[src/rtl/id_stage.sv]
// id_stage - instruction decode stage of the five-stage 32-bit pipeline.
//
// Takes the IF/ID pair (Next_Address, Instruction). It reads the register
// file, with same-cycle write-back bypass, and decodes the control word.
// Branches and jumps are resolved here. It detects load-use and
// branch-operand hazards and registers everything into ID/EX.
//
// Ports:
//   clk, rst                  clock (rising edge), async active-low reset
//   Next_Address, Instruction IF/ID pair
//   wb_we, wb_addr, wb_data   register-file write port (write-back stage)
//   exmem_regwrite, exmem_rd  destination of the instruction in MEM
//   PCWrite, hzdetect         stall handshake back to IF
//   PCSrc, Branch_Address     redirect to IF (taken branch/jump)
//   flush                     clear IF/ID on the next edge
//   ctrl_out .. pc4_out       ID/EX pipeline register
//   ctrl_out bit map:
//     [0] reg_write  [1] mem_to_reg  [2] mem_read  [3] mem_write
//     [4] alu_src    [5] reg_dst     [7:6] alu_op
module id_stage #(
    parameter int XLEN = 32,
    parameter int NREG = 32
) (
    input  logic            clk,
    input  logic            rst,
    input  logic [XLEN-1:0] Next_Address,
    input  logic [31:0]     Instruction,
    input  logic            wb_we,
    input  logic [4:0]      wb_addr,
    input  logic [XLEN-1:0] wb_data,
    input  logic            exmem_regwrite,
    input  logic [4:0]      exmem_rd,
    output logic            PCWrite,
    output logic            hzdetect,
    output logic            PCSrc,
    output logic [XLEN-1:0] Branch_Address,
    output logic            flush,
    output logic [7:0]      ctrl_out,
    output logic [XLEN-1:0] rs_data_out,
    output logic [XLEN-1:0] rt_data_out,
    output logic [XLEN-1:0] imm_out,
    output logic [4:0]      rs_out,
    output logic [4:0]      rt_out,
    output logic [4:0]      rd_out,
    output logic [XLEN-1:0] pc4_out
);

    localparam logic [5:0] OP_R    = 6'h00;
    localparam logic [5:0] OP_J    = 6'h02;
    localparam logic [5:0] OP_BEQ  = 6'h04;
    localparam logic [5:0] OP_BNE  = 6'h05;
    localparam logic [5:0] OP_ADDI = 6'h08;
    localparam logic [5:0] OP_LW   = 6'h23;
    localparam logic [5:0] OP_SW   = 6'h2B;

    logic [5:0]  opcode;
    logic [4:0]  rs, rt, rd;
    logic [15:0] imm16;

    assign opcode = Instruction[31:26];
    assign rs     = Instruction[25:21];
    assign rt     = Instruction[20:16];
    assign rd     = Instruction[15:11];
    assign imm16  = Instruction[15:0];

    // ---------------- decode ----------------
    logic [7:0] ctrl;
    logic       is_r, is_sw, is_beq, is_bne, is_j, is_br;

    always_comb begin
        ctrl = 8'h00;
        unique case (opcode)
            OP_R:    ctrl = 8'b10_1_0_0_0_0_1;
            OP_LW:   ctrl = 8'b00_0_1_0_1_1_1;
            OP_SW:   ctrl = 8'b00_0_1_1_0_0_0;
            OP_ADDI: ctrl = 8'b00_0_1_0_0_0_1;
            default: ctrl = 8'h00;   // branches, jump and unknown opcodes
        endcase
    end

    assign is_r   = (opcode == OP_R);
    assign is_sw  = (opcode == OP_SW);
    assign is_beq = (opcode == OP_BEQ);
    assign is_bne = (opcode == OP_BNE);
    assign is_j   = (opcode == OP_J);
    assign is_br  = is_beq | is_bne;

    // ---------------- register file ----------------
    // Entry 0 is never written, so it stays zero. The read path also forces
    // r0 to zero explicitly.
    logic [XLEN-1:0] regs [NREG];
    logic [XLEN-1:0] rs_val, rt_val;

    always_ff @(posedge clk or negedge rst) begin
        if (!rst) begin
            for (int i = 0; i < NREG; i++) regs[i] <= '0;
        end else if (wb_we && wb_addr != 5'd0) begin
            regs[wb_addr] <= wb_data;
        end
    end

    // A write landing this cycle is visible to this cycle's reader. This
    // covers the WB->ID distance without a stall.
    assign rs_val = (rs == 5'd0) ? '0 :
                    (wb_we && wb_addr == rs) ? wb_data : regs[rs];
    assign rt_val = (rt == 5'd0) ? '0 :
                    (wb_we && wb_addr == rt) ? wb_data : regs[rt];

    // ---------------- hazard detection ----------------
    logic       uses_rt, haz_load, haz_br, stall;
    logic [4:0] idex_dst;

    assign uses_rt  = is_r | is_sw | is_br;
    assign idex_dst = ctrl_out[5] ? rd_out : rt_out;

    // A load in EX cannot forward its result to the next instruction.
    assign haz_load = ctrl_out[2] && (rt_out != 5'd0) &&
                      ((rt_out == rs) || (uses_rt && rt_out == rt));

    // Branches compare in ID. Any producer still in EX or MEM is too late.
    assign haz_br = is_br &&
        ((ctrl_out[0] && idex_dst != 5'd0 &&
          (idex_dst == rs || idex_dst == rt)) ||
         (exmem_regwrite && exmem_rd != 5'd0 &&
          (exmem_rd == rs || exmem_rd == rt)));

    assign stall    = haz_load | haz_br;
    assign PCWrite  = ~stall;
    assign hzdetect = stall;

    // ---------------- branch unit ----------------
    logic            taken;
    logic [XLEN-1:0] br_target, j_target;

    assign br_target = Next_Address + {{(XLEN-18){imm16[15]}}, imm16, 2'b00};
    assign j_target  = {Next_Address[XLEN-1:28], Instruction[25:0], 2'b00};

    assign taken = (is_beq && rs_val == rt_val) ||
                   (is_bne && rs_val != rt_val) || is_j;

    assign Branch_Address = is_j ? j_target : br_target;
    // A stalled branch is re-resolved when it re-presents next cycle.
    assign PCSrc = taken & ~stall;
    assign flush = taken & ~stall;

    // ---------------- ID/EX register ----------------
    always_ff @(posedge clk or negedge rst) begin
        if (!rst) begin
            ctrl_out    <= '0;
            rs_data_out <= '0;
            rt_data_out <= '0;
            imm_out     <= '0;
            rs_out      <= '0;
            rt_out      <= '0;
            rd_out      <= '0;
            pc4_out     <= '0;
        end else begin
            ctrl_out    <= stall ? 8'h00 : ctrl;   // bubble on stall
            rs_data_out <= rs_val;
            rt_data_out <= rt_val;
            imm_out     <= {{(XLEN-16){imm16[15]}}, imm16};
            rs_out      <= rs;
            rt_out      <= rt;
            rd_out      <= rd;
            pc4_out     <= Next_Address;
        end
    end

endmodule

[config.mk]
export PLATFORM = ihp-sg13g2
export DESIGN_NAME = id_stage
export DESIGN_NICKNAME = d
export VERILOG_FILES = /design/src/rtl/id_stage.sv
export SDC_FILE = /design/constraint.sdc
export NUM_CORES = 2
export LEC_CHECK = 0
export CAP_MARGIN = 20
export CORE_MARGIN = 35
export CORE_UTILIZATION = 45
export DETAILED_ROUTE_END_ITERATION = 16
export DONT_BUFFER_PORTS = 1
export GPL_TIMING_DRIVEN = 0
export RECOVER_POWER = 100
export REMOVE_ABC_BUFFERS = 1
export SLEW_MARGIN = 0
export SYNTH_ARGS = -nofsm -noshare
export SYNTH_HDL_FRONTEND = slang
export SYNTH_SLANG_ARGS = --single-unit
[constraint.sdc]
create_clock -name clk -period 6.25 [get_ports clk]
set_input_delay 0.3125 -clock clk [delete_from_list [all_inputs] [get_ports clk]]
set_output_delay 0.3125 -clock clk [all_outputs]
set_load 0.01 [all_outputs]
## Word level (Yosys, flattened, before mapping)

Index checks and enable logic that the tools add are counted.

- Reduce and logical (&&, ||, !) cells: 27
- Add/sub/neg operators: 1
- Equal/unequal tests: 16
- Multiplexer cells: 17
- $lt $le $gt $ge: 4
- Bitwise operators: 9

Operator list:

| operator | count |
|---|---|
| $bwmux W1024 | 1 |
| $bmux W32 S5 | 2 |
| $mux W32 | 10 |
| $demux W32 S5 | 1 |
| $eq A5 B5 Y1 | 8 |
| $add A32 B32 Y32 | 1 |
| $eq A32 B32 Y1 | 1 |
| $ne A32 B32 Y1 | 1 |
| $pmux W8 S4 | 1 |
| $reduce_bool A5 Y1 | 4 |
| $ge A6 B6 Y1 const B | 3 |
| $not A5 Y6 | 3 |
| $logic_and A1 B1 Y1 | 14 |
| $eq A6 B3 Y1 const B | 2 |
| $eq A6 B6 Y1 const B | 2 |
| $logic_not A5 Y1 | 2 |
| $mux W8 | 1 |
| $eq A6 B2 Y1 const B | 1 |
| $eq A6 B4 Y1 const B | 1 |
| $logic_not A6 Y1 | 1 |
| $logic_or A1 B1 Y1 | 6 |
| $lt A6 B1 Y1 const B | 1 |
| $mux W5 | 1 |
| $or A1 B1 Y1 | 4 |
| other kinds (2) | 2 |

- Input port bits: 110
- Register bits: 1159
- Output and inout bits: 187

## Longest topological paths before layout

- Depth in word-level cells: 11
- Depth in mapped cells: 18
- Depth with buffers taken out: 13

## Worst setup path before layout

Ideal clock, no wire load.

- Kind: in2out
- Start point: in Instruction[18]
- End point: out flush
- Stages: 15
- Arrival: 2.270 ns
- Path buffers: 4
- Path slack: 3.667 ns
- Cells stage by stage: buf_8 -> buf_4 -> buf_2 -> mux4_1 -> a21oi_1 -> a221oi_1 -> a22oi_1 -> xor2_1 -> nand4_1 -> nor4_1 -> and4_1 -> nand4_1 -> mux2_1 -> o21ai_1 -> buf_1

- Longest elaborated chain between the ends: 11
- Elaborated cells between the ends (all ways): 30
- Those cells by class: eq/ne (6); mux (5); bitwise (4); reduce/logical (15)

Ends and longest elaborated chain:

| item | line | RTL |
|---|---|---|
| start, declared | 27 | `input logic [31:0] Instruction,` |
| $not A5 Y6 (implied by the code) | 107 | `(wb_we && wb_addr == rt) ? wb_data : regs[rt];` |
| $bmux W32 S5 | 107 |  |
| $mux W32 (implied by the code) (2 in a row) | 107 |  |
| $mux W32 | 107 |  |
| $mux W32 | 106 | `assign rt_val = (rt == 5'd0) ? '0 :` |
| $eq A32 B32 Y1 or $ne A32 B32 Y1 (tied branches) | 138, 139 |  |
| $logic_and A1 B1 Y1 (on tied branches) | 138, 139 |  |
| $logic_or A1 B1 Y1 | 138 | `assign taken = (is_beq && rs_val == rt_val) \|\|` |
| $logic_or A1 B1 Y1 | 139 | `(is_bne && rs_val != rt_val) \|\| is_j;` |
| $and A1 B1 Y1 * | -- |  |
| end, declared | 37 | `output logic flush,` |

Mark *: on every way between the ends. The rest lies on a longest branch, timed or not. The select of a mux whose other input is x is not followed.

## Worst setup path after layout

- Start point: in Instruction[21]
- End point: out flush

- Longest elaborated chain between the ends: 11
- Elaborated cells between the ends (all ways): 29
- Those cells by class: eq/ne (6); mux (5); bitwise (4); reduce/logical (14)

Ends and longest elaborated chain:

| item | line | RTL |
|---|---|---|
| $not A5 Y6 (implied by the code) | 105 | `(wb_we && wb_addr == rs) ? wb_data : regs[rs];` |
| $bmux W32 S5 | 105 |  |
| $mux W32 (implied by the code) (2 in a row) | 105 |  |
| $mux W32 | 105 |  |
| $mux W32 * | 104 | `assign rs_val = (rs == 5'd0) ? '0 :` |
| via rs_val[19] | 92 | `logic [XLEN-1:0] rs_val, rt_val;` |
| $eq A32 B32 Y1 or $ne A32 B32 Y1 (tied branches) | 138, 139 |  |
| $logic_and A1 B1 Y1 (on tied branches) | 138, 139 |  |
| $logic_or A1 B1 Y1 * | 138 |  |
| $logic_or A1 B1 Y1 * | 139 |  |
| $and A1 B1 Y1 * | -- |  |

Mark *: on every way through the listed nets, which the timed path passes. The rest lies on a longest branch. The select of a mux whose other input is x is not followed.

==> impl_results.md <==
* Worst hold start: wb_data[21]
* Yosys cell types at 41
* Failing checks: max-fanout violations
* Die height at roughly 570 um
* Post-synthesis sequential area ratio at between 40% and 50%
* Critical Path Source Type: input port
* Vias in the first global route at 42.2k
* Lkg Pwr at 8650 nW
* DP Wirelength at around 210,000 um
* Yosys warns at 1
* Share of post-route cells with drive strength above 1 at under 10%
* Clock slew seen by the registers of the worst setup and hold paths at ~0.030 ns
* Number of remaining DRC errors at 0
* Final min period at about 5.7 ns
* Unrepaired setup endpoints after global routing: false
* Final antenna-violating net count at 0
* # nets final at around 5.2k
* CTS tree: done
* Largest net degree at the start of global routing at between 500 and 600
* Pwr Density at about 180 nW/um^2
* Setup TNS at 0 ns
* Die width at ~570 um
* DR WL/cell at around 67 um
* Vias per cell at 8.73
* Final period utilization at between 90% and 100%
* CP arrival at between 5 and 6 ns
* VDD IR-drop max at between 4 and 5 mV
* MaxCap Viol Count at 0
* Boundary pin count at a little under 300
* CP endpoint kind: primary output
* Max-fanout violation count at 3
* Critical Path Fanout Max at between 200 and 300
* Worst Path Required at 5.94 ns
* Most frequent cells in the layout: 1,194 x mux2_1, 1,119 x dfrbpq_1, 567 x buf_1
* Worst Hold Class: input port to register
* FMAX at about 0.17 GHz
* Initial Utilization at between 40% and 50%
* Final setup viols at 0
* Syn Inst Count at a little under 5k
* Status: complete, but fails checks
* R2R Path Start: imm_out[15]
* Final hold vios at 0
* Max-slew violation count at 0
* Commonest non-fill, non-tap cell in the layout: mux2_1
* Total CTS buffers at between 150 and 200
* Relative slew slack at between 40 and 50%
* Antenna violations before repair at 12
* CTS H-tree depth at 5
* Synthesized area at roughly 110,000 um^2
* GRT overflow at 0
* Total power at 21.7 mW
* Routed via count at between 40k and 50k
* Crit. Startpoint: Instruction[21]
* Row count at 130
* Root Driver: buf_16
* Layout area overhead at 8.74%
* #FFs+latches synth at approximately 1.1k
* Std-Cell Core Area at 244,000 um^2
* Initial DRC count at 4,150
* Die area at about 320,000 um^2
* Final wirelength at roughly 350,000 um
* Worst-Skew Late Latency at between 0.4 and 0.5 ns
* DRT Pass-1 Iters at 6
* Setup CP Type: input port to primary output
* Tap Count at 0
* Syn_area_per_cell at 23.0 um^2
* Worst-margin pin slew at about 1.4 ns
* Global-route wire length before repair at roughly 440,000 um
* GP Congestion at ~0.56
* Longest Clk Path Bufs at 4
* Port bufs at 0
* GRT Util Overall at about an eighth
* CTS Sinks at ~1.1k
* Clock Skew at 0.0142 ns
## final cells by class
class,count,area (um^2)
fillers,12600,123000
tie cells,1,7.26
inverters,43,236
clock inverters,1,5.44
clock buffers,201,9120
diodes,52,283
flip-flops and latches,1119,54800
repair buffers,689,6100
multi-input cells,3062,50400
## sequential cells by signal, indices dropped and copies added, names as in the netlist
name,cells
ctrl_out,5
imm_out,12
pc4_out,32
rd_out,4
regs,992
rs_data_out,32
rs_out,5
rt_data_out,32
rt_out,5
## cell families after synthesis
kind of cell	count (synthesis)	share of synthesized area (%)
muxes	1564	32.1
DFF	1119	49.3
and+or+nand+nor	899	7.12
buffers and inverters	655	5.41
AOI/OAI and AO/OA	493	4.70
xor gates and xnor gates	106	1.38
other	1	0.00652
## layer usage
| layer | global-route usage, % | routed length [um] |
|---|---|---|
| Metal2 | 27.1 | 146000 |
| Metal3 | 22.6 | 168000 |
| Metal4 | 1.54 | 27300 |
| Metal5 | 0.474 | 4610 |
## worst paths after layout
path | slack, ns | endpoint | cells past startpoint
min in group asynchronous | 0.05 | rs_out[0] | 0
max reg2reg | 3.49 | ctrl_out[2] | 10
max in group asynchronous | 3.18 | rs_data_out[27] | 11
min | 0.03 | regs[981] | 2
max | 0.52 | flush | 15
min reg2reg | 0.33 | regs[473] | 1
## where the power goes
| part | total, mW | internal [mW] | switching (mW) |
|---|---|---|---|
| Clock | 7.07 | 4.68 | 2.38 |
| Combinational | 2.55 | 1.53 | 1.02 |
| Sequential | 12.1 | 11.4 | 0.685 |
| Total | 21.7 | 17.6 | 4.08 |
## through the flow
stage	utilization [%]	setup slack [ns]	cells	cell area, um^2	hold WS [ns]
finish	49.6	0.525	5168	121000	0.0271
global route	49.5	0.0856	5116	121000	0.00611
CTS	48.5	0.0895	4810	118000	0.000943
detailed placement	44.0	0.0615	4496	108000	0.316
global placement	43.2	-2.72	4225	106000	0.311
floorplan	-	3.09	4225	106000	0.292
## critical path: stages
cell,delay [ns]
buf_8,0.65
xnor2_1,0.29
and4_1,0.20
nand2_1,0.09
buf_1,0.44
buf_1,0.56
nand4_1,0.21
o21ai_1,0.32
xor2_1,0.44
nand4_1,0.33
nor4_2,0.32
and4_1,0.28
nand4_1,0.33
mux2_1,0.24
o21ai_1,0.15
## synth_stat cells, drive strengths merged
cell type | instances | area (um^2)
a21o | 27 | 347
a21oi | 76 | 689
a221oi | 99 | 1440
a22oi | 67 | 727
and2 | 59 | 535
and3 | 11 | 140
and4 | 10 | 147
buf | 612 | 5790
dfrbpq | 1119 | 54800
inv | 43 | 236
mux2 | 1195 | 21700
mux4 | 369 | 14100
nand2 | 172 | 1250
nand2b | 111 | 1010
nand3 | 77 | 699
nand3b | 16 | 203
nand4 | 35 | 381
nor2 | 189 | 1380
nor2b | 35 | 318
nor3 | 92 | 849
nor4 | 37 | 414
o21ai | 224 | 2030
or2 | 35 | 321
or3 | 7 | 88.9
or4 | 13 | 189
tielo | 1 | 7.26
xnor2 | 61 | 885
xor2 | 45 | 653
## repair_timing
| action | in CTS | in global routing |
|---|---|---|
| setup endpoints to repair | 0 | 2 |
| setup buffers | 0 | 6 |
| gates resized for setup | 0 | 9 |
| hold buffers | 112 | 5 |
| endpoints found under the hold margin | 819 | 2 |
No activity file was read; power rests on OpenSTA's default activity.
